===== src/rtl/uart_pkg.sv =====
// rtl/uart_pkg.sv - shared types and helpers for the UART FIFO transceiver
// Contents:
//   parity_mode_e : NONE / EVEN / ODD parity selection
//   tx_state_e    : transmit engine states
//   rx_state_e    : receive engine states
//   calc_div      : clock cycles per oversample tick, truncated, never below 1
package uart_pkg;

  typedef enum logic [1:0] {
    NONE = 2'd0,
    EVEN = 2'd1,
    ODD  = 2'd2
  } parity_mode_e;

  typedef enum logic [2:0] {
    TX_IDLE,
    TX_START,
    TX_DATA,
    TX_PARITY,
    TX_STOP
  } tx_state_e;

  typedef enum logic [2:0] {
    RX_IDLE,
    RX_START,
    RX_DATA,
    RX_PARITY,
    RX_STOP,
    RX_BREAK
  } rx_state_e;

  function automatic int unsigned calc_div(input int unsigned clk_rate,
                                           input int unsigned baud_rate,
                                           input int unsigned oversample);
    int unsigned d;
    d = clk_rate / (baud_rate * oversample);
    return (d < 1) ? 1 : d;
  endfunction

endpackage


===== src/rtl/uart_fifo_transceiver_sync_fifo.sv =====
// rtl/uart_fifo_transceiver_sync_fifo.sv - first-word fall-through synchronous FIFO with level
// Ports:
//   clock, rst_n                     : clock, asynchronous active-low reset
//   push_data/push_valid/push_ready  : write side, transfer on valid && ready
//   pop_data/pop_valid/pop_ready     : read side, head visible while pop_valid (zero when empty)
//   level                            : occupancy 0..DEPTH
module sync_fifo #(
  parameter int WIDTH = 8,
  parameter int DEPTH = 16
) (
  input  logic                     clock,
  input  logic                     rst_n,
  input  logic [WIDTH-1:0]         push_data,
  input  logic                     push_valid,
  output logic                     push_ready,
  output logic [WIDTH-1:0]         pop_data,
  output logic                     pop_valid,
  input  logic                     pop_ready,
  output logic [$clog2(DEPTH):0]   level
);

  localparam int AW = $clog2(DEPTH);
  localparam logic [AW:0] PTR_ONE = (AW+1)'(1);

  logic [AW:0]      wr_ptr_q, wr_ptr_d;
  logic [AW:0]      rd_ptr_q, rd_ptr_d;
  logic [WIDTH-1:0] mem_q [DEPTH];
  logic [WIDTH-1:0] mem_d [DEPTH];
  logic             full, empty, do_push, do_pop;

  // Pointers carry one extra wrap bit: equal low bits with differing MSB means full.
  assign full       = (wr_ptr_q[AW] != rd_ptr_q[AW]) && (wr_ptr_q[AW-1:0] == rd_ptr_q[AW-1:0]);
  assign empty      = (wr_ptr_q == rd_ptr_q);
  assign push_ready = !full;
  assign pop_valid  = !empty;
  assign do_push    = push_valid && !full;
  assign do_pop     = pop_ready && !empty;
  assign pop_data   = empty ? '0 : mem_q[rd_ptr_q[AW-1:0]];
  assign level      = wr_ptr_q - rd_ptr_q;

  always_comb begin
    mem_d    = mem_q;
    wr_ptr_d = wr_ptr_q;
    rd_ptr_d = rd_ptr_q;
    if (do_push) begin
      mem_d[wr_ptr_q[AW-1:0]] = push_data;
      wr_ptr_d                = wr_ptr_q + PTR_ONE;
    end
    if (do_pop) begin
      rd_ptr_d = rd_ptr_q + PTR_ONE;
    end
  end

  always_ff @(posedge clock or negedge rst_n) begin
    if (!rst_n) begin
      wr_ptr_q <= '0;
      rd_ptr_q <= '0;
      for (int i = 0; i < DEPTH; i++) begin
        mem_q[i] <= '0;
      end
    end else begin
      wr_ptr_q <= wr_ptr_d;
      rd_ptr_q <= rd_ptr_d;
      mem_q    <= mem_d;
    end
  end

endmodule


===== src/rtl/uart_fifo_transceiver.sv =====
// rtl/uart_fifo_transceiver.sv - full-duplex UART with TX/RX FIFOs, parity, 16x oversampled RX
// Ports:
//   clock, rst_n                   : system clock, asynchronous active-low reset
//   tx_data/tx_valid/tx_ready      : words into the TX FIFO
//   rx_data/rx_valid/rx_ready      : words out of the RX FIFO (first-word fall-through)
//   rx_in, tx_out                  : serial line in (asynchronous) and out (idle high)
//   tx_busy                        : TX engine not idle
//   tx_level, rx_level             : FIFO occupancies
//   err_clr                        : clears sticky flags (a same-cycle set wins)
//   parity_err, frame_err, overrun : sticky receive error flags
module uart_fifo_transceiver
  import uart_pkg::*;
#(
  parameter int CLK_RATE    = 100000000,
  parameter int BAUD_RATE   = 115200,
  parameter int WORD_WIDTH  = 8,
  parameter int PARITY_MODE = 0,
  parameter int STOP_BITS   = 1,
  parameter int FIFO_DEPTH  = 16,
  parameter int OVERSAMPLE  = 16
) (
  input  logic                          clock,
  input  logic                          rst_n,
  input  logic [WORD_WIDTH-1:0]         tx_data,
  input  logic                          tx_valid,
  output logic                          tx_ready,
  output logic [WORD_WIDTH-1:0]         rx_data,
  output logic                          rx_valid,
  input  logic                          rx_ready,
  input  logic                          rx_in,
  output logic                          tx_out,
  output logic                          tx_busy,
  output logic [$clog2(FIFO_DEPTH):0]   tx_level,
  output logic [$clog2(FIFO_DEPTH):0]   rx_level,
  input  logic                          err_clr,
  output logic                          parity_err,
  output logic                          frame_err,
  output logic                          overrun
);

  localparam int unsigned  DIV       = calc_div(CLK_RATE, BAUD_RATE, OVERSAMPLE);
  localparam int           CW        = $clog2(OVERSAMPLE);
  localparam int           BW        = $clog2(WORD_WIDTH);
  localparam parity_mode_e PMODE     = parity_mode_e'(PARITY_MODE[1:0]);
  localparam logic [31:0]  DIV_LAST  = 32'(DIV - 1);
  localparam logic [CW-1:0] OS_LAST   = CW'(OVERSAMPLE - 1);
  localparam logic [CW-1:0] HALF_LAST = CW'(OVERSAMPLE / 2 - 1);
  localparam logic [BW-1:0] BIT_LAST  = BW'(WORD_WIDTH - 1);
  localparam logic          STOP_LAST = 1'(STOP_BITS - 1);

  function automatic logic par_bit(input logic [WORD_WIDTH-1:0] d);
    return (PMODE == ODD) ? ~(^d) : ^d;
  endfunction

  // ---------------- tick generator ----------------
  logic [31:0] tick_cnt_q, tick_cnt_d;
  logic        sample_tick;

  assign sample_tick = (tick_cnt_q == DIV_LAST);
  always_comb tick_cnt_d = sample_tick ? '0 : tick_cnt_q + 32'd1;

  // ---------------- FIFOs ----------------
  logic [WORD_WIDTH-1:0] tx_fifo_data;
  logic                  tx_fifo_valid, tx_pop;
  logic                  rx_fifo_ready, rx_push;
  logic [WORD_WIDTH-1:0] rx_shift_q, rx_shift_d;

  sync_fifo #(.WIDTH(WORD_WIDTH), .DEPTH(FIFO_DEPTH)) u_tx_fifo (
    .clock      (clock),
    .rst_n      (rst_n),
    .push_data  (tx_data),
    .push_valid (tx_valid),
    .push_ready (tx_ready),
    .pop_data   (tx_fifo_data),
    .pop_valid  (tx_fifo_valid),
    .pop_ready  (tx_pop),
    .level      (tx_level)
  );

  sync_fifo #(.WIDTH(WORD_WIDTH), .DEPTH(FIFO_DEPTH)) u_rx_fifo (
    .clock      (clock),
    .rst_n      (rst_n),
    .push_data  (rx_shift_q),
    .push_valid (rx_push),
    .push_ready (rx_fifo_ready),
    .pop_data   (rx_data),
    .pop_valid  (rx_valid),
    .pop_ready  (rx_ready),
    .level      (rx_level)
  );

  // ---------------- TX engine ----------------
  tx_state_e             tx_state_q, tx_state_d;
  logic [CW-1:0]         tx_cnt_q, tx_cnt_d;
  logic [BW-1:0]         tx_bit_q, tx_bit_d;
  logic                  tx_stop_q, tx_stop_d;
  logic [WORD_WIDTH-1:0] tx_shift_q, tx_shift_d;
  logic                  tx_par_q, tx_par_d;
  logic                  tx_out_q, tx_out_d;
  logic                  tx_bit_end;

  assign tx_bit_end = sample_tick && (tx_cnt_q == OS_LAST);
  assign tx_busy    = (tx_state_q != TX_IDLE);
  assign tx_out     = tx_out_q;

  always_comb begin
    tx_state_d = tx_state_q;
    tx_cnt_d   = tx_cnt_q;
    tx_bit_d   = tx_bit_q;
    tx_stop_d  = tx_stop_q;
    tx_shift_d = tx_shift_q;
    tx_par_d   = tx_par_q;
    tx_pop     = 1'b0;
    tx_out_d   = 1'b1;

    if (sample_tick && (tx_state_q != TX_IDLE)) begin
      tx_cnt_d = tx_bit_end ? '0 : tx_cnt_q + CW'(1);
    end

    case (tx_state_q)
      TX_IDLE: begin
        if (sample_tick && tx_fifo_valid) begin
          tx_pop     = 1'b1;
          tx_shift_d = tx_fifo_data;
          tx_par_d   = par_bit(tx_fifo_data);
          tx_cnt_d   = '0;
          tx_state_d = TX_START;
        end
      end
      TX_START: begin
        if (tx_bit_end) begin
          tx_bit_d   = '0;
          tx_state_d = TX_DATA;
        end
      end
      TX_DATA: begin
        if (tx_bit_end) begin
          tx_shift_d = tx_shift_q >> 1;
          if (tx_bit_q == BIT_LAST) begin
            tx_stop_d  = 1'b0;
            tx_state_d = (PMODE == NONE) ? TX_STOP : TX_PARITY;
          end else begin
            tx_bit_d = tx_bit_q + BW'(1);
          end
        end
      end
      TX_PARITY: begin
        if (tx_bit_end) begin
          tx_stop_d  = 1'b0;
          tx_state_d = TX_STOP;
        end
      end
      TX_STOP: begin
        if (tx_bit_end) begin
          if (tx_stop_q != STOP_LAST) begin
            tx_stop_d = 1'b1;
          end else if (tx_fifo_valid) begin
            // Back-to-back frames: reload straight into START, no idle bit.
            tx_pop     = 1'b1;
            tx_shift_d = tx_fifo_data;
            tx_par_d   = par_bit(tx_fifo_data);
            tx_state_d = TX_START;
          end else begin
            tx_state_d = TX_IDLE;
          end
        end
      end
      default: tx_state_d = TX_IDLE;
    endcase

    // The line level is registered from the next state so tx_out is glitch-free.
    case (tx_state_d)
      TX_START:  tx_out_d = 1'b0;
      TX_DATA:   tx_out_d = tx_shift_d[0];
      TX_PARITY: tx_out_d = tx_par_d;
      default:   tx_out_d = 1'b1;
    endcase
  end

  // ---------------- RX engine ----------------
  rx_state_e     rx_state_q, rx_state_d;
  logic [CW-1:0] rx_cnt_q, rx_cnt_d;
  logic [BW-1:0] rx_bit_q, rx_bit_d;
  logic          rx_bad_q, rx_bad_d;
  logic          rx_s1_q, rx_s2_q;
  logic          rx_line, rx_mid;
  logic          set_par, set_frame, set_ovr;
  logic          parity_err_q, parity_err_d;
  logic          frame_err_q, frame_err_d;
  logic          overrun_q, overrun_d;

  assign rx_line = rx_s2_q;
  assign rx_mid  = sample_tick && (rx_cnt_q == OS_LAST);

  always_comb begin
    rx_state_d = rx_state_q;
    rx_cnt_d   = rx_cnt_q;
    rx_bit_d   = rx_bit_q;
    rx_bad_d   = rx_bad_q;
    rx_shift_d = rx_shift_q;
    rx_push    = 1'b0;
    set_par    = 1'b0;
    set_frame  = 1'b0;
    set_ovr    = 1'b0;

    if (sample_tick && (rx_state_q inside {RX_START, RX_DATA, RX_PARITY, RX_STOP})) begin
      rx_cnt_d = (rx_cnt_q == OS_LAST) ? '0 : rx_cnt_q + CW'(1);
    end

    case (rx_state_q)
      RX_IDLE: begin
        rx_cnt_d = '0;
        if (sample_tick && !rx_line) begin
          rx_state_d = RX_START;
        end
      end
      RX_START: begin
        // Half a bit after the falling edge: re-check the line to reject glitches,
        // then restart the count so every later sample lands mid-bit.
        if (sample_tick && (rx_cnt_q == HALF_LAST)) begin
          rx_cnt_d = '0;
          if (rx_line) begin
            rx_state_d = RX_IDLE;
          end else begin
            rx_bit_d   = '0;
            rx_bad_d   = 1'b0;
            rx_state_d = RX_DATA;
          end
        end
      end
      RX_DATA: begin
        if (rx_mid) begin
          rx_shift_d = {rx_line, rx_shift_q[WORD_WIDTH-1:1]};
          if (rx_bit_q == BIT_LAST) begin
            rx_state_d = (PMODE == NONE) ? RX_STOP : RX_PARITY;
          end else begin
            rx_bit_d = rx_bit_q + BW'(1);
          end
        end
      end
      RX_PARITY: begin
        if (rx_mid) begin
          rx_bad_d   = (rx_line != par_bit(rx_shift_q));
          rx_state_d = RX_STOP;
        end
      end
      RX_STOP: begin
        if (rx_mid) begin
          if (!rx_line) begin
            set_frame  = 1'b1;
            rx_state_d = RX_BREAK;
          end else begin
            rx_state_d = RX_IDLE;
            if (rx_bad_q) begin
              set_par = 1'b1;
            end else if (!rx_fifo_ready) begin
              set_ovr = 1'b1;
            end else begin
              rx_push = 1'b1;
            end
          end
        end
      end
      RX_BREAK: begin
        if (rx_line) begin
          rx_state_d = RX_IDLE;
        end
      end
      default: rx_state_d = RX_IDLE;
    endcase

    parity_err_d = set_par   || (parity_err_q && !err_clr);
    frame_err_d  = set_frame || (frame_err_q  && !err_clr);
    overrun_d    = set_ovr   || (overrun_q    && !err_clr);
  end

  assign parity_err = parity_err_q;
  assign frame_err  = frame_err_q;
  assign overrun    = overrun_q;

  // ---------------- state registers ----------------
  always_ff @(posedge clock or negedge rst_n) begin
    if (!rst_n) begin
      tick_cnt_q   <= '0;
      tx_state_q   <= TX_IDLE;
      tx_cnt_q     <= '0;
      tx_bit_q     <= '0;
      tx_stop_q    <= 1'b0;
      tx_shift_q   <= '0;
      tx_par_q     <= 1'b0;
      tx_out_q     <= 1'b1;
      rx_s1_q      <= 1'b1;
      rx_s2_q      <= 1'b1;
      rx_state_q   <= RX_IDLE;
      rx_cnt_q     <= '0;
      rx_bit_q     <= '0;
      rx_bad_q     <= 1'b0;
      rx_shift_q   <= '0;
      parity_err_q <= 1'b0;
      frame_err_q  <= 1'b0;
      overrun_q    <= 1'b0;
    end else begin
      tick_cnt_q   <= tick_cnt_d;
      tx_state_q   <= tx_state_d;
      tx_cnt_q     <= tx_cnt_d;
      tx_bit_q     <= tx_bit_d;
      tx_stop_q    <= tx_stop_d;
      tx_shift_q   <= tx_shift_d;
      tx_par_q     <= tx_par_d;
      tx_out_q     <= tx_out_d;
      rx_s1_q      <= rx_in;
      rx_s2_q      <= rx_s1_q;
      rx_state_q   <= rx_state_d;
      rx_cnt_q     <= rx_cnt_d;
      rx_bit_q     <= rx_bit_d;
      rx_bad_q     <= rx_bad_d;
      rx_shift_q   <= rx_shift_d;
      parity_err_q <= parity_err_d;
      frame_err_q  <= frame_err_d;
      overrun_q    <= overrun_d;
    end
  end

endmodule

===== config.mk =====
export PLATFORM = ihp-sg13g2
export DESIGN_NAME = uart_fifo_transceiver
export DESIGN_NICKNAME = d
export VERILOG_FILES = /design/src/rtl/uart_pkg.sv /design/src/rtl/uart_fifo_transceiver_sync_fifo.sv /design/src/rtl/uart_fifo_transceiver.sv
export SDC_FILE = /design/constraint.sdc
export NUM_CORES = 1
export LEC_CHECK = 0
export BUFFER_PORTS_ARGS = -buffer_cell sg13g2_buf_1
export CAP_MARGIN = 0
export CORE_MARGIN = 22
export CORE_UTILIZATION = 50
export DETAILED_ROUTE_END_ITERATION = 16
export PLACE_DENSITY = 0.69
export SYNTH_ARGS = -nofsm -noshare
export SYNTH_HDL_FRONTEND = slang
export SYNTH_SLANG_ARGS = --single-unit

===== constraint.sdc =====
create_clock -name clock -period 2.6 [get_ports clock]
set_input_delay 0.13 -clock clock [delete_from_list [all_inputs] [get_ports clock]]
set_output_delay 0.13 -clock clock [all_outputs]
set_load 0.01 [all_outputs]

==> impl_table.tex, run 1 <==
\begin{tabular}{lr}
\hline
Metric & Value \\
\hline
\multicolumn{2}{l}{\textbf{STA}} \\
\quad Final Cycle Share & 0.906 \\
\quad FMAX & 424 MHz \\
\quad Post-layout minimum cycle time & 2.36 ns \\
\quad RSZ-0062 raised after global routing & no \\
\quad Setup violation total in the final timing report & 0 \\
\quad Final worst clock skew & 0.0107 ns \\
\quad Pins over their fanout limit & 0 \\
\quad Final Hold Fails & 0 \\
\quad Slew at the pin closest to its max-slew limit & 0.482 ns \\
\quad Final worst-path setup slack & 0.243 ns \\
\quad Max transition margin & 0.808 \\
\quad Final count of pins violating max slew & 0 \\
\quad Summed negative setup slack over all endpoints & 0 ns \\
\multicolumn{2}{l}{\textbf{Synthesis}} \\
\quad Total standard cell area after synthesis & 0.0305 mm2 \\
\quad Portion of the post-synthesis area used by sequential elements & 0.565 \\
\quad Synth top cells by count & 352 x sg13g2\_dfrbpq\_1, 267 x sg13g2\_mux2\_1, 102 x sg13g2\_buf\_1 \\
\quad Most used flip-flop cell after synthesis & sg13g2\_dfrbpq\_1 \\
\quad Fraction of synthesized cell area taken by the top area cell type & 0.565 \\
\quad Count of state elements after synthesis & 352 \\
\quad Syn\_nets & 1325 \\
\quad Cell types occupying the most area after synthesis & sg13g2\_dfrbpq\_1 56\%, sg13g2\_mux2\_1 16\%, sg13g2\_mux4\_1 8.5\% \\
\quad Synthesized netlist cell count & 1311 \\
\quad Synth area leader & sg13g2\_dfrbpq\_1 \\
\quad Most repeated cell in the gate-level netlist after synthesis & sg13g2\_dfrbpq\_1 \\
\quad Number of warnings printed during yosys synthesis & 1 \\
\quad Syn Area/Cell & 23.3 um2 \\
\quad Yosys cell types & 36 \\
\multicolumn{2}{l}{\textbf{Placement}} \\
\quad Detailed placement HPWL & 36.4 mm \\
\quad Worst setup slack before clock tree synthesis & 0.484 ns \\
\quad GP Congestion & 0.491 \\
\quad Number of buffers added on ports & 38 \\
\quad Placed instance area & 0.0311 mm2 \\
\multicolumn{2}{l}{\textbf{Route}} \\
\quad Detailed-route wire length per cell & 33.8 um \\
\quad DR vias/cell & 7.02 \\
\quad Residual antenna-violating net count after detailed routing & 0 \\
\quad DRC violations left & 0 \\
\quad DR pass1 iterations & 4 \\
\quad Total Routed Length & 49.3 mm \\
\quad Initial DRC count & 458 \\
\quad Number of vias in the routed layout & 10200 \\
\multicolumn{2}{l}{\textbf{GRT}} \\
\quad Vias in the first global route & 11100 \\
\quad Global-route wire length before repair & 76.8 mm \\
\quad GRT Total Usage & 0.0758 \\
\quad Maximum number of pins on one net before global-route repair & 9 \\
\quad Leftover overflow at the end of global routing & 0 \\
\quad Antenna violations before repair & 0 \\
\multicolumn{2}{l}{\textbf{Clock network}} \\
\quad Latest clock arrival within the worst-skew pair & 0.33 ns \\
\quad Gates resized, CTS repair & 0 \\
\quad Clock sink count & 352 \\
\quad Maximum number of buffers from clock root to sink & 3 \\
\quad Setup fix buffers added after clock tree synthesis & 0 \\
\quad CTS Buf Count & 53 \\
\quad CTS tree & done \\
\quad Root Buffer & sg13g2\_buf\_8 \\
\quad Number of buffers added to fix hold violations after cts & 3 \\
\quad Clock-pin slew of the registers on the worst-case setup and hold paths & 0.03 ns \\
\quad \# H-tree levels & 3 \\
\multicolumn{2}{l}{\textbf{Setup path}} \\
\quad Cell with the most instances on the worst path & sg13g2\_buf\_1 \\
\quad Type of origin of the critical path & flop \\
\quad Cell depth of the worst flop-to-flop path & 10 \\
\quad Total stage count of the critical path & 7 \\
\quad Worst reg2reg setup slack & 0.46 ns \\
\quad Cell at the slowest stage of the critical path & sg13g2\_buf\_1 \\
\quad Critical R2R Capture & u\_rx\_fifo.mem\_q[114] \\
\quad Setup Crit Path Kind & flop to output pin \\
\quad Gate family responsible for the most delay along the worst path & buffers and inverters \\
\quad Data required time of the worst path & 2.47 ns \\
\quad CP Max Fanout & 6 \\
\quad Crit end category & output pin \\
\quad Crit path largest cell delay & 0.34 ns \\
\quad Worst reg2reg startpoint & tick\_cnt\_q[20] \\
\quad Worst path cell trace & buf\_1 -> buf\_1 -> buf\_1 -> mux4\_1 -> mux4\_1 -> and2\_1 -> buf\_1 \\
\quad Combined buffer and inverter count along the critical path & 4 \\
\quad Data arrival time of the critical path & 2.23 ns \\
\multicolumn{2}{l}{\textbf{Finish}} \\
\quad \# nets final & 1468 \\
\quad Filler instances & 2966 \\
\quad Final instance area & 0.0335 mm2 \\
\quad Area growth, synth to finish & 9.79\% \\
\quad Layout cell share with drive strength beyond 1 & 0.0460 \\
\quad Count of antenna diodes in the layout & 0 \\
\multicolumn{2}{l}{\textbf{Status}} \\
\quad Outcome & complete, no violations \\
\multicolumn{2}{l}{\textbf{Die}} \\
\quad Taps Inserted & 0 \\
\quad Number of top-level pins & 39 \\
\quad Die boundary height & 291 um \\
\quad Row count & 65 \\
\quad Core box area & 0.0606 mm2 \\
\quad Initial Utilization & 0.504 \\
\quad Chip Width & 291 um \\
\quad Die area & 0.0847 mm2 \\
\multicolumn{2}{l}{\textbf{Power}} \\
\quad Worst IR drop on VDD & 5.51 mV \\
\quad Reported leakage power & 1940 nW \\
\quad PD cells & 449 mW/mm2 \\
\multicolumn{2}{l}{\textbf{Worst hold path}} \\
\quad Worst min-delay path endpoint & u\_rx\_fifo.rd\_ptr\_q[0] \\
\quad Class of the worst hold path & input port to flop \\
\quad Hold wc startpoint & rx\_ready \\
\quad Worst hold path stage count & 3 \\
\multicolumn{2}{l}{\textbf{Run}} \\
\quad Maxcap violations & 0 \\
\hline
\end{tabular}
worst max-delay path by stage:
stage                                startpoint                    to  slack [ns]
after floorplan                   tick_cnt_q[1]        tick_cnt_q[31]        0.72
after CTS                 u_rx_fifo.rd_ptr_q[0]            rx_data[3]        0.20
final                     u_rx_fifo.rd_ptr_q[0]            rx_data[3]        0.24
after detailed placement         tick_cnt_q[30]  u_rx_fifo.mem_q[116]        0.48
after global routing      u_rx_fifo.rd_ptr_q[0]            rx_data[3]        0.12
after global placement           tick_cnt_q[22]  u_rx_fifo.mem_q[118]        0.53
worst reg2reg max path: cells and delay by family (launching register included):
kind / cells / stage delay, ns
and+or+nand+nor: 8 / 1.30
buffers and inverters: 1 / 0.28
muxes: 1 / 0.23
DFF: 1 / 0.21
layout make-up:
| type | count | area (um2) | area share |
|---|---|---|---|
| Inverter | 36 | 196 | 0.00585 |
| Sequential cell | 352 | 17200 | 0.515 |
| Timing Repair Buffer | 210 | 1560 | 0.0467 |
| Multi-Input combinational cell | 801 | 12100 | 0.362 |
| Clock buffer | 57 | 2390 | 0.0713 |
cell families (layout without fill, tap and decap cells):
kind of cell,count (synthesis),in the layout,synth area share
simple gates,274,274,0.0791
compound gates,107,107,0.0339
mux,335,335,0.244
flops,352,352,0.565
buf+inv,158,303,0.0380
xor+xnor,85,85,0.0404
per-stage QoR:
stage	instances	hold WS, ns	power [mW]	util
final	1456	0.0281	15.0	0.553
after global routing	1456	0.00707	15.5	0.553
after CTS	1455	0.00417	15.1	0.553
after detailed placement	1395	0.222	10.6	0.512
after global placement	1395	0.223	10.6	0.512
after floorplan	1311	0.181	10.2	-
cell usage in the layout (no fill, tap or decap):
| master | n |
|---|---|
| sg13g2_xnor2_1 | 55 |
| sg13g2_and4_2 | 1 |
| sg13g2_nor2b_1 | 20 |
| sg13g2_nand4_1 | 10 |
| sg13g2_xor2_1 | 30 |
| sg13g2_nor3_2 | 1 |
| sg13g2_a21oi_1 | 21 |
| sg13g2_buf_2 | 2 |
| sg13g2_nand2_1 | 55 |
| sg13g2_nor3_1 | 13 |
| sg13g2_nor2_1 | 58 |
| sg13g2_or3_1 | 2 |
| sg13g2_and3_1 | 3 |
| sg13g2_or4_2 | 1 |
| sg13g2_and3_2 | 1 |
| sg13g2_or2_1 | 3 |
| sg13g2_mux2_1 | 267 |
| sg13g2_nor2b_2 | 1 |
| sg13g2_buf_8 | 9 |
| sg13g2_a21o_1 | 3 |
| sg13g2_nand2b_1 | 33 |
| sg13g2_mux4_1 | 68 |
| sg13g2_a22oi_1 | 14 |
| sg13g2_o21ai_1 | 64 |
| sg13g2_a221oi_1 | 5 |
| sg13g2_nor4_1 | 11 |
| sg13g2_nor4_2 | 2 |
| sg13g2_and2_1 | 30 |
| sg13g2_buf_16 | 48 |
| sg13g2_inv_1 | 36 |
| sg13g2_dfrbpq_1 | 352 |
| sg13g2_and4_1 | 2 |
| sg13g2_or4_1 | 1 |
| sg13g2_nand3_1 | 24 |
| sg13g2_nand3b_1 | 1 |
| sg13g2_or2_2 | 1 |
| sg13g2_buf_1 | 204 |
| sg13g2_dlygate4sd3_1 | 4 |
sequential cells by signal, indices dropped and copies added, names as in the netlist, 4 cells and up:
signal	flops
u_rx_fifo.mem_q	128
u_tx_fifo.mem_q	128
tick_cnt_q	32
rx_shift_q	8
tx_shift_q	8
u_rx_fifo.rd_ptr_q	5
u_rx_fifo.wr_ptr_q	5
u_tx_fifo.rd_ptr_q	5
u_tx_fifo.wr_ptr_q	5
rx_cnt_q	4
tx_cnt_q	4
layer usage:
metal / vias up / global-route usage / wire [um]
Metal1: 5236 / - / -
Metal2: 4851 / 0.188 / 26600
Metal3: 130 / 0.121 / 21800
Metal4: 0 / 0.000459 / 924
Metal5: - / 0 / 0
power breakdown:
part / switching [mW] / internal [mW]
Sequential: 0.350 / 8.70
Clock: 1.54 / 2.92
Combinational: 0.581 / 0.951
No activity file was read; power rests on OpenSTA's default activity.
==> inputs of run 2 (changes only) <==
Settings changed: CORE_UTILIZATION 50 to 55, PLACE_DENSITY 0.69 to 0.75, SLEW_MARGIN set to 20.
==> run 2 against run 1 <==
Effect of this change: die area decreased by 7.7%; highest routed layer unchanged; largest cell class unchanged; via count decreased by 1.6%; core utilization increased by 5.4 points; largest power group unchanged.
==> impl_table.tex, run 2 (synthesis results as in run 1) <==
\begin{tabular}{lr}
\hline
Metric & Value \\
\hline
\multicolumn{2}{l}{\textbf{Setup path}} \\
\quad Data required time of the worst path & 2.47 ns (about the same) \\
\quad Worst reg2reg startpoint & tick\_cnt\_q[1] \\
\quad Cell depth of the worst flop-to-flop path & 9 (-1) \\
\quad Gate family responsible for the most delay along the worst path & buffers and inverters \\
\quad Cell with the most instances on the worst path & sg13g2\_buf\_1 \\
\quad Setup Crit Path Kind & flop to output pin \\
\quad Worst reg2reg setup slack & 0.44 ns (-0.02 ns) \\
\quad Total stage count of the critical path & 7 (unchanged) \\
\quad Data arrival time of the critical path & 2.21 ns (-0.02 ns) \\
\quad Worst path cell trace & buf\_4 -> buf\_1 -> buf\_1 -> mux4\_1 -> mux4\_1 -> and2\_1 -> buf\_1 \\
\quad Launching element of the worst setup path & u\_rx\_fifo.rd\_ptr\_q[0] \\
\quad Critical R2R Capture & tick\_cnt\_q[31] \\
\quad Combined buffer and inverter count along the critical path & 4 (unchanged) \\
\quad Type of origin of the critical path & flop \\
\quad Crit path largest cell delay & 0.37 ns (+0.03 ns) \\
\quad Crit end category & output pin \\
\quad CP Max Fanout & 8 (+2) \\
\quad Cell at the slowest stage of the critical path & sg13g2\_buf\_1 \\
\quad Capture point of the worst path & rx\_data[6] \\
\multicolumn{2}{l}{\textbf{Clock network}} \\
\quad Setup fix buffers added after clock tree synthesis & 0 (unchanged) \\
\quad CTS tree & done \\
\quad \# H-tree levels & 3 (unchanged) \\
\quad CTS Buf Count & 53 (unchanged) \\
\quad Clock-pin slew of the registers on the worst-case setup and hold paths & 0.03 ns (about the same) \\
\quad Latest clock arrival within the worst-skew pair & 0.33 ns (about the same) \\
\quad Root Buffer & sg13g2\_buf\_8 \\
\quad Maximum number of buffers from clock root to sink & 3 (unchanged) \\
\quad Gates resized, CTS repair & 0 (unchanged) \\
\quad Number of buffers added to fix hold violations after cts & 6 (+3) \\
\quad Clock sink count & 352 (unchanged) \\
\multicolumn{2}{l}{\textbf{Die}} \\
\quad Initial Utilization & 0.554 (+0.0502) \\
\quad Row count & 62 (-4.6\%) \\
\quad Taps Inserted & 0 (unchanged) \\
\quad Die area & 0.0782 mm2 (-7.7\%) \\
\quad Number of top-level pins & 39 (unchanged) \\
\quad Die boundary height & 280 um (-4.0\%) \\
\quad Core box area & 0.0551 mm2 (-9.1\%) \\
\quad Chip Width & 280 um (-4.0\%) \\
\multicolumn{2}{l}{\textbf{STA}} \\
\quad Post-layout minimum cycle time & 2.34 ns (-0.0151 ns) \\
\quad Setup violation total in the final timing report & 0 (unchanged) \\
\quad Pins over their fanout limit & 0 (unchanged) \\
\quad Slew at the pin closest to its max-slew limit & 0.568 ns (+0.0866 ns) \\
\quad Final worst clock skew & 0.0143 ns (+0.00357 ns) \\
\quad Summed negative setup slack over all endpoints & 0 ns (unchanged) \\
\quad Final Cycle Share & 0.901 (-0.00582) \\
\quad Final worst-path setup slack & 0.258 ns (+0.0151 ns) \\
\quad Final count of pins violating max slew & 0 (unchanged) \\
\quad RSZ-0062 raised after global routing & no \\
\quad FMAX & 427 MHz (+0.65\%) \\
\quad Final Hold Fails & 0 (unchanged) \\
\quad Max transition margin & 0.773 (-0.0345) \\
\multicolumn{2}{l}{\textbf{Power}} \\
\quad Fraction of power consumed by combinational cells & 0.100 (-0.002) \\
\quad PD cells & 448 mW/mm2 (-0.18\%) \\
\quad Clock group share of total power & 0.296 (about the same) \\
\quad Register share of total power & 0.604 (+0.002) \\
\quad Pint & 12.6 mW (about the same) \\
\quad Reported leakage power & 1610 nW (-17\%) \\
\quad Power spent charging and discharging nets & 2.41 mW (-2.2\%) \\
\quad Worst IR drop on VDD & 7.63 mV (+38\%) \\
\quad Sw frac & 0.161 (-0.00299) \\
\multicolumn{2}{l}{\textbf{Route}} \\
\quad Detailed-route wire length per cell & 32.5 um (-4.1\%) \\
\quad Initial DRC count & 431 (-5.9\%) \\
\quad Wl on Metal2 & 26.1 mm (-1.7\%) \\
\quad DR pass1 iterations & 4 (unchanged) \\
\quad Number of vias in the routed layout & 10100 (-1.6\%) \\
\quad DR vias/cell & 6.98 (-0.59\%) \\
\quad Residual antenna-violating net count after detailed routing & 0 (unchanged) \\
\quad Routed wire length on Metal3 & 20.0 mm (-8.0\%) \\
\quad Total Routed Length & 46.8 mm (-5.1\%) \\
\quad Metal4 WL post-DR & 626 um (-32\%) \\
\quad DRC violations left & 0 (unchanged) \\
\multicolumn{2}{l}{\textbf{Finish}} \\
\quad Count of antenna diodes in the layout & 0 (unchanged) \\
\quad Registers with the most flip-flops & u\_rx\_fifo.mem\_q x128, u\_tx\_fifo.mem\_q x128, tick\_cnt\_q x32 \\
\quad Leading cell types in the layout, fill and taps excluded & 352 x sg13g2\_dfrbpq\_1, 267 x sg13g2\_mux2\_1, 181 x sg13g2\_buf\_1, 68 x sg13g2\_mux4\_1, 64 x sg13g2\_o21ai\_1 \\
\quad Layout cell share with drive strength beyond 1 & 0.0500 (+0.00395) \\
\quad Area growth, synth to finish & 9.57\% \\
\quad \# nets final & 1453 (-1.0\%) \\
\quad Most frequent standard cell in the layout excluding fill and tap cells & sg13g2\_dfrbpq\_1 \\
\multicolumn{2}{l}{\textbf{GRT}} \\
\quad Maximum number of pins on one net before global-route repair & 9 (unchanged) \\
\quad Antenna violations before repair & 0 (unchanged) \\
\quad Global-route wire length before repair & 74.4 mm (-3.0\%) \\
\quad Vias in the first global route & 11000 (-0.24\%) \\
\quad Leftover overflow at the end of global routing & 0 (unchanged) \\
\quad GRT Total Usage & 0.0793 (+0.00351) \\
\multicolumn{2}{l}{\textbf{Worst hold path}} \\
\quad Class of the worst hold path & input port to flop \\
\multicolumn{2}{l}{\textbf{Placement}} \\
\quad Number of buffers added on ports & 38 (unchanged) \\
\quad GP Congestion & 0.478 (-2.7\%) \\
\quad Worst setup slack before clock tree synthesis & 0.492 ns (+0.00893 ns) \\
\quad Detailed placement HPWL & 34.7 mm (-4.7\%) \\
\multicolumn{2}{l}{\textbf{Run}} \\
\quad Maxcap violations & 0 (unchanged) \\
\multicolumn{2}{l}{\textbf{Status}} \\
\quad Outcome & complete, no violations \\
\hline
\end{tabular}
run 2: changes by cell type in the layout (fill, tap and decap cells not counted):
cell                  delta
sg13g2_buf_1            -23
sg13g2_buf_2             +4
sg13g2_dlygate4sd3_1     +3
sg13g2_buf_4             +1
run 2: metal layers:
metal / vias to the layer above / part of all wire / track usage
Metal5: - / 0 / 0
Metal4: 0 / 0.013 / 0.000334
Metal2: 4720 / 0.56 / 0.203
Metal1: 5218 / - / -
Metal3: 114 / 0.43 / 0.123
run 2: through the flow:
stage / cells / util / total power [mW] / instance area [um2] / hold slack [ns]
global placement: 1377 / 0.561 / 10.5 / 30900 / 0.190
global route: 1441 / 0.607 / 15.4 / 33400 / 0.00578
detailed placement: 1377 / 0.561 / 10.6 / 30900 / 0.192
finish: 1441 / 0.607 / 15.0 / 33400 / 0.0301
floorplan: 1311 / - / 10.2 / 30500 / 0.181
CTS: 1440 / 0.606 / 15.0 / 33400 / 0.00129
run 2: worst min-delay path by stage:
stage / to / slack, ns / startpoint / depth (start not counted)
CTS: u_tx_fifo.mem_q[113] / 0.001 / tx_data[1] / 2
floorplan: rx_s1_q / 0.18 / rx_in / 1
detailed placement: rx_line / 0.19 / rx_s1_q / 0
global placement: rx_line / 0.19 / rx_s1_q / 0
finish: u_tx_fifo.wr_ptr_q[0] / 0.03 / tx_valid / 3
global route: u_tx_fifo.mem_q[113] / 0.006 / tx_data[1] / 2
run 2: cell type report:
cell class,instances,area (um2)
Fill cell,2509,21700
Sequential cell,352,17200
Multi-Input combinational cell,801,12100
Clock buffer,57,2390
Timing Repair Buffer,195,1500
Inverter,36,196
run 2: power groups by stage:
stage	registers, mW	logic [mW]	clock network [mW]
floorplan	8.97	1.22	0
global placement	9.08	1.46	0
detailed placement	9.11	1.49	0
CTS	9.06	1.51	4.48
global route	9.12	1.63	4.66
finish	9.05	1.50	4.44
run 2: worst reg2reg max path, delay by kind of cell, from the launching register on:
| kind | cells | stage delay (ns) |
|---|---|---|
| AND/OR/NAND/NOR | 8 | 1.68 |
| XOR/XNOR | 1 | 0.11 |
| flip-flops | 1 | 0.25 |
==> inputs of run 3 (changes only) <==
Settings changed: PLACE_DENSITY 0.75 to 0.77.
Clock period 2.6 ns to 2.28 ns, I/O delays scaled along.
==> run 3 against run 2 <==
Effect of this change: sequential share of layout area shrank 0.28 points; critical path depth rose by 4; clock power is 14% higher; hold slack worse by 0.0010 ns; clock skew fell by 0.00075 ns; die area unchanged; register-to-register slack worse by 0.24 ns; cell count is 1.4% higher; wire length increased by 1.7%; critical path type is now flop to flop; critical endpoint is now u_rx_fifo.mem_q[13]; largest power group unchanged; highest routed layer is now Metal5.
==> impl_table.tex, run 3 (synthesis results as in run 1) <==
\begin{tabular}{lr}
\hline
Metric & Value \\
\hline
\multicolumn{2}{l}{\textbf{Status}} \\
\quad Outcome & complete, no violations \\
\multicolumn{2}{l}{\textbf{Clock network}} \\
\quad Root Buffer & sg13g2\_buf\_8 \\
\quad CTS Buf Count & 53 (unchanged) \\
\quad \# H-tree levels & 3 (unchanged) \\
\quad Maximum number of buffers from clock root to sink & 3 (unchanged) \\
\quad Latest clock arrival within the worst-skew pair & 0.32 ns (about the same) \\
\quad Clock sink count & 352 (unchanged) \\
\quad Clock-pin slew of the registers on the worst-case setup and hold paths & 0.03 ns (about the same) \\
\quad CTS tree & done \\
\multicolumn{2}{l}{\textbf{Route}} \\
\quad DR vias/cell & 6.96 (-0.27\%) \\
\quad Wl on Metal2 & 26.3 mm (+0.59\%) \\
\quad Routed wire length on Metal3 & 20.4 mm (+1.8\%) \\
\quad Detailed-route wire length per cell & 32.6 um (+0.34\%) \\
\quad Initial DRC count & 411 (-4.6\%) \\
\quad DR pass1 iterations & 5 (+1) \\
\quad DRC violations left & 0 (unchanged) \\
\quad Metal4 WL post-DR & 858 um (+37\%) \\
\quad Total Routed Length & 47.6 mm (+1.7\%) \\
\quad Number of vias in the routed layout & 10200 (+1.1\%) \\
\quad Residual antenna-violating net count after detailed routing & 0 (unchanged) \\
\multicolumn{2}{l}{\textbf{Setup path}} \\
\quad Data arrival time of the critical path & 2.28 ns (+0.07 ns) \\
\quad Worst path cell trace & or4\_1 -> or4\_2 -> nor4\_2 -> buf\_2 -> nand3b\_1 -> nor2b\_2 -> nor2b\_1 -> and2\_1 -> nand3\_1 -> buf\_1 -> mux2\_1 \\
\quad CP Max Fanout & 8 (unchanged) \\
\quad Type of origin of the critical path & flop \\
\quad Cell at the slowest stage of the critical path & sg13g2\_dfrbpq\_1 \\
\quad Crit end category & flop \\
\quad Crit path largest cell delay & 0.22 ns (-0.15 ns) \\
\quad Setup Crit Path Kind & flop to flop \\
\quad Data required time of the worst path & 2.47 ns (about the same) \\
\multicolumn{2}{l}{\textbf{GRT}} \\
\quad Vias in the first global route & 11100 (+0.32\%) \\
\quad Leftover overflow at the end of global routing & 0 (unchanged) \\
\quad Global-route wire length before repair & 75.6 mm (+1.5\%) \\
\quad Maximum number of pins on one net before global-route repair & 9 (unchanged) \\
\quad Antenna violations before repair & 0 (unchanged) \\
\quad GRT Total Usage & 0.0799 (+0.000615) \\
\multicolumn{2}{l}{\textbf{Die}} \\
\quad Taps Inserted & 0 (unchanged) \\
\quad Row count & 62 (unchanged) \\
\quad Die boundary height & 280 um (unchanged) \\
\quad Number of top-level pins & 39 (unchanged) \\
\quad Core box area & 0.0551 mm2 (unchanged) \\
\quad Chip Width & 280 um (unchanged) \\
\quad Die area & 0.0782 mm2 (unchanged) \\
\quad Initial Utilization & 0.554 (unchanged) \\
\multicolumn{2}{l}{\textbf{STA}} \\
\quad Final Cycle Share & 0.914 \\
\quad FMAX & 480 MHz \\
\quad Final count of pins violating max slew & 0 (unchanged) \\
\quad Setup violation total in the final timing report & 0 (unchanged) \\
\quad Max transition margin & 0.833 (+0.0593) \\
\quad RSZ-0062 raised after global routing & no \\
\quad Summed negative setup slack over all endpoints & 0 ns (unchanged) \\
\quad Slew at the pin closest to its max-slew limit & 0.420 ns (-0.149 ns) \\
\quad Final worst clock skew & 0.0135 ns (-0.000751 ns) \\
\quad Post-layout minimum cycle time & 2.08 ns \\
\quad Final Hold Fails & 0 (unchanged) \\
\quad Pins over their fanout limit & 0 (unchanged) \\
\multicolumn{2}{l}{\textbf{Finish}} \\
\quad \# nets final & 1473 (+1.4\%) \\
\quad Registers with the most flip-flops & u\_rx\_fifo.mem\_q x128, u\_tx\_fifo.mem\_q x128, tick\_cnt\_q x32 \\
\quad Count of antenna diodes in the layout & 0 (unchanged) \\
\quad Most frequent standard cell in the layout excluding fill and tap cells & sg13g2\_dfrbpq\_1 \\
\quad Leading cell types in the layout, fill and taps excluded & 352 x sg13g2\_dfrbpq\_1, 267 x sg13g2\_mux2\_1, 182 x sg13g2\_buf\_1, 68 x sg13g2\_mux4\_1, 64 x sg13g2\_o21ai\_1 \\
\quad Area growth, synth to finish & 10.2\% \\
\quad Layout cell share with drive strength beyond 1 & 0.0637 (+0.0137) \\
\quad Filler instances & 2523 (+0.56\%) \\
\multicolumn{2}{l}{\textbf{Power}} \\
\quad Reported leakage power & 1590 nW (-0.82\%) \\
\quad Power Total & 17.1 mW (+14\%) \\
\quad PD cells & 509 mW/mm2 (+14\%) \\
\quad Worst IR drop on VDD & 7.14 mV (-6.4\%) \\
\multicolumn{2}{l}{\textbf{Placement}} \\
\quad Detailed placement HPWL & 35.7 mm (+2.8\%) \\
\quad Number of buffers added on ports & 38 (unchanged) \\
\quad GP Congestion & 0.482 (+1.0\%) \\
\multicolumn{2}{l}{\textbf{Run}} \\
\quad Maxcap violations & 0 (unchanged) \\
\multicolumn{2}{l}{\textbf{Worst hold path}} \\
\quad Class of the worst hold path & input port to flop \\
\hline
\end{tabular}
-- run 3: changes by cell type in the layout (fill, tap and decap cells not counted), sizes merged --
cell	delta
buf	+22
dlygate4sd3	-2
-- run 3: cell type report --
class / count / area [um2] / area share
flip-flops and latches: 352 / 17200 / 0.513
inverters: 36 / 196 / 0.00583
clock buffers: 57 / 2390 / 0.0711
repair buffers: 215 / 1680 / 0.0500
multi-input cells: 801 / 12100 / 0.360
-- run 3: repair_timing --
| action | CTS | global route |
|---|---|---|
| hold buffers | 5 | 0 |
| gates resized for setup | 0 | 1 |
| hold endpoints to repair | 7 | 0 |
| setup endpoints to repair | 0 | 39 |
| setup buffers | 0 | 1 |
-- run 3: routing by layer --
| metal | GRT usage | part of all wire |
|---|---|---|
| Metal5 | 0 | 0.0013 |
| Metal2 | 0.201 | 0.55 |
| Metal3 | 0.125 | 0.43 |
| Metal4 | 0.00123 | 0.018 |
-- run 3: report_power, final --
part	switching (mW)	internal, mW
Clock	1.75	3.33
Sequential	0.400	9.92
Combinational	0.632	1.09
-- run 3: path summary, 6_finish.rpt --
path / start / end / slack [ns] / depth (start not counted)
worst max-delay path: tick_cnt_q[22] / u_rx_fifo.mem_q[13] / 0.20 / 11
worst min-delay path: tx_data[2] / u_tx_fifo.mem_q[122] / 0.03 / 2
worst max register to register: tick_cnt_q[22] / u_rx_fifo.mem_q[13] / 0.20 / 11
worst min register to register: rx_s1_q / rx_line / 0.19 / 0
max in group asynchronous: rst_n / u_rx_fifo.mem_q[70] / 1.39 / 5
min in group asynchronous: rst_n / u_tx_fifo.mem_q[34] / 0.18 / 1
-- run 3: metrics by stage --
step                utilization  instance area (um2)  hold slack, ns  cells  setup slack (ns)
global placement          0.565                31100           0.185   1398             0.242
CTS                       0.610                33600        0.000516   1460            0.0951
finish                    0.610                33600          0.0291   1461             0.195
global route              0.610                33600         0.00181   1461            0.0626
detailed placement        0.565                31100           0.184   1398             0.141
floorplan                     -                30500           0.165   1311             0.400
-- run 3: critical path, delay by kind of cell (launching register included) --
family / cells / cell delay [ns]
and+or+nand+nor: 8 / 1.20
buffers and inverters: 2 / 0.36
DFF: 1 / 0.22
muxes: 1 / 0.18
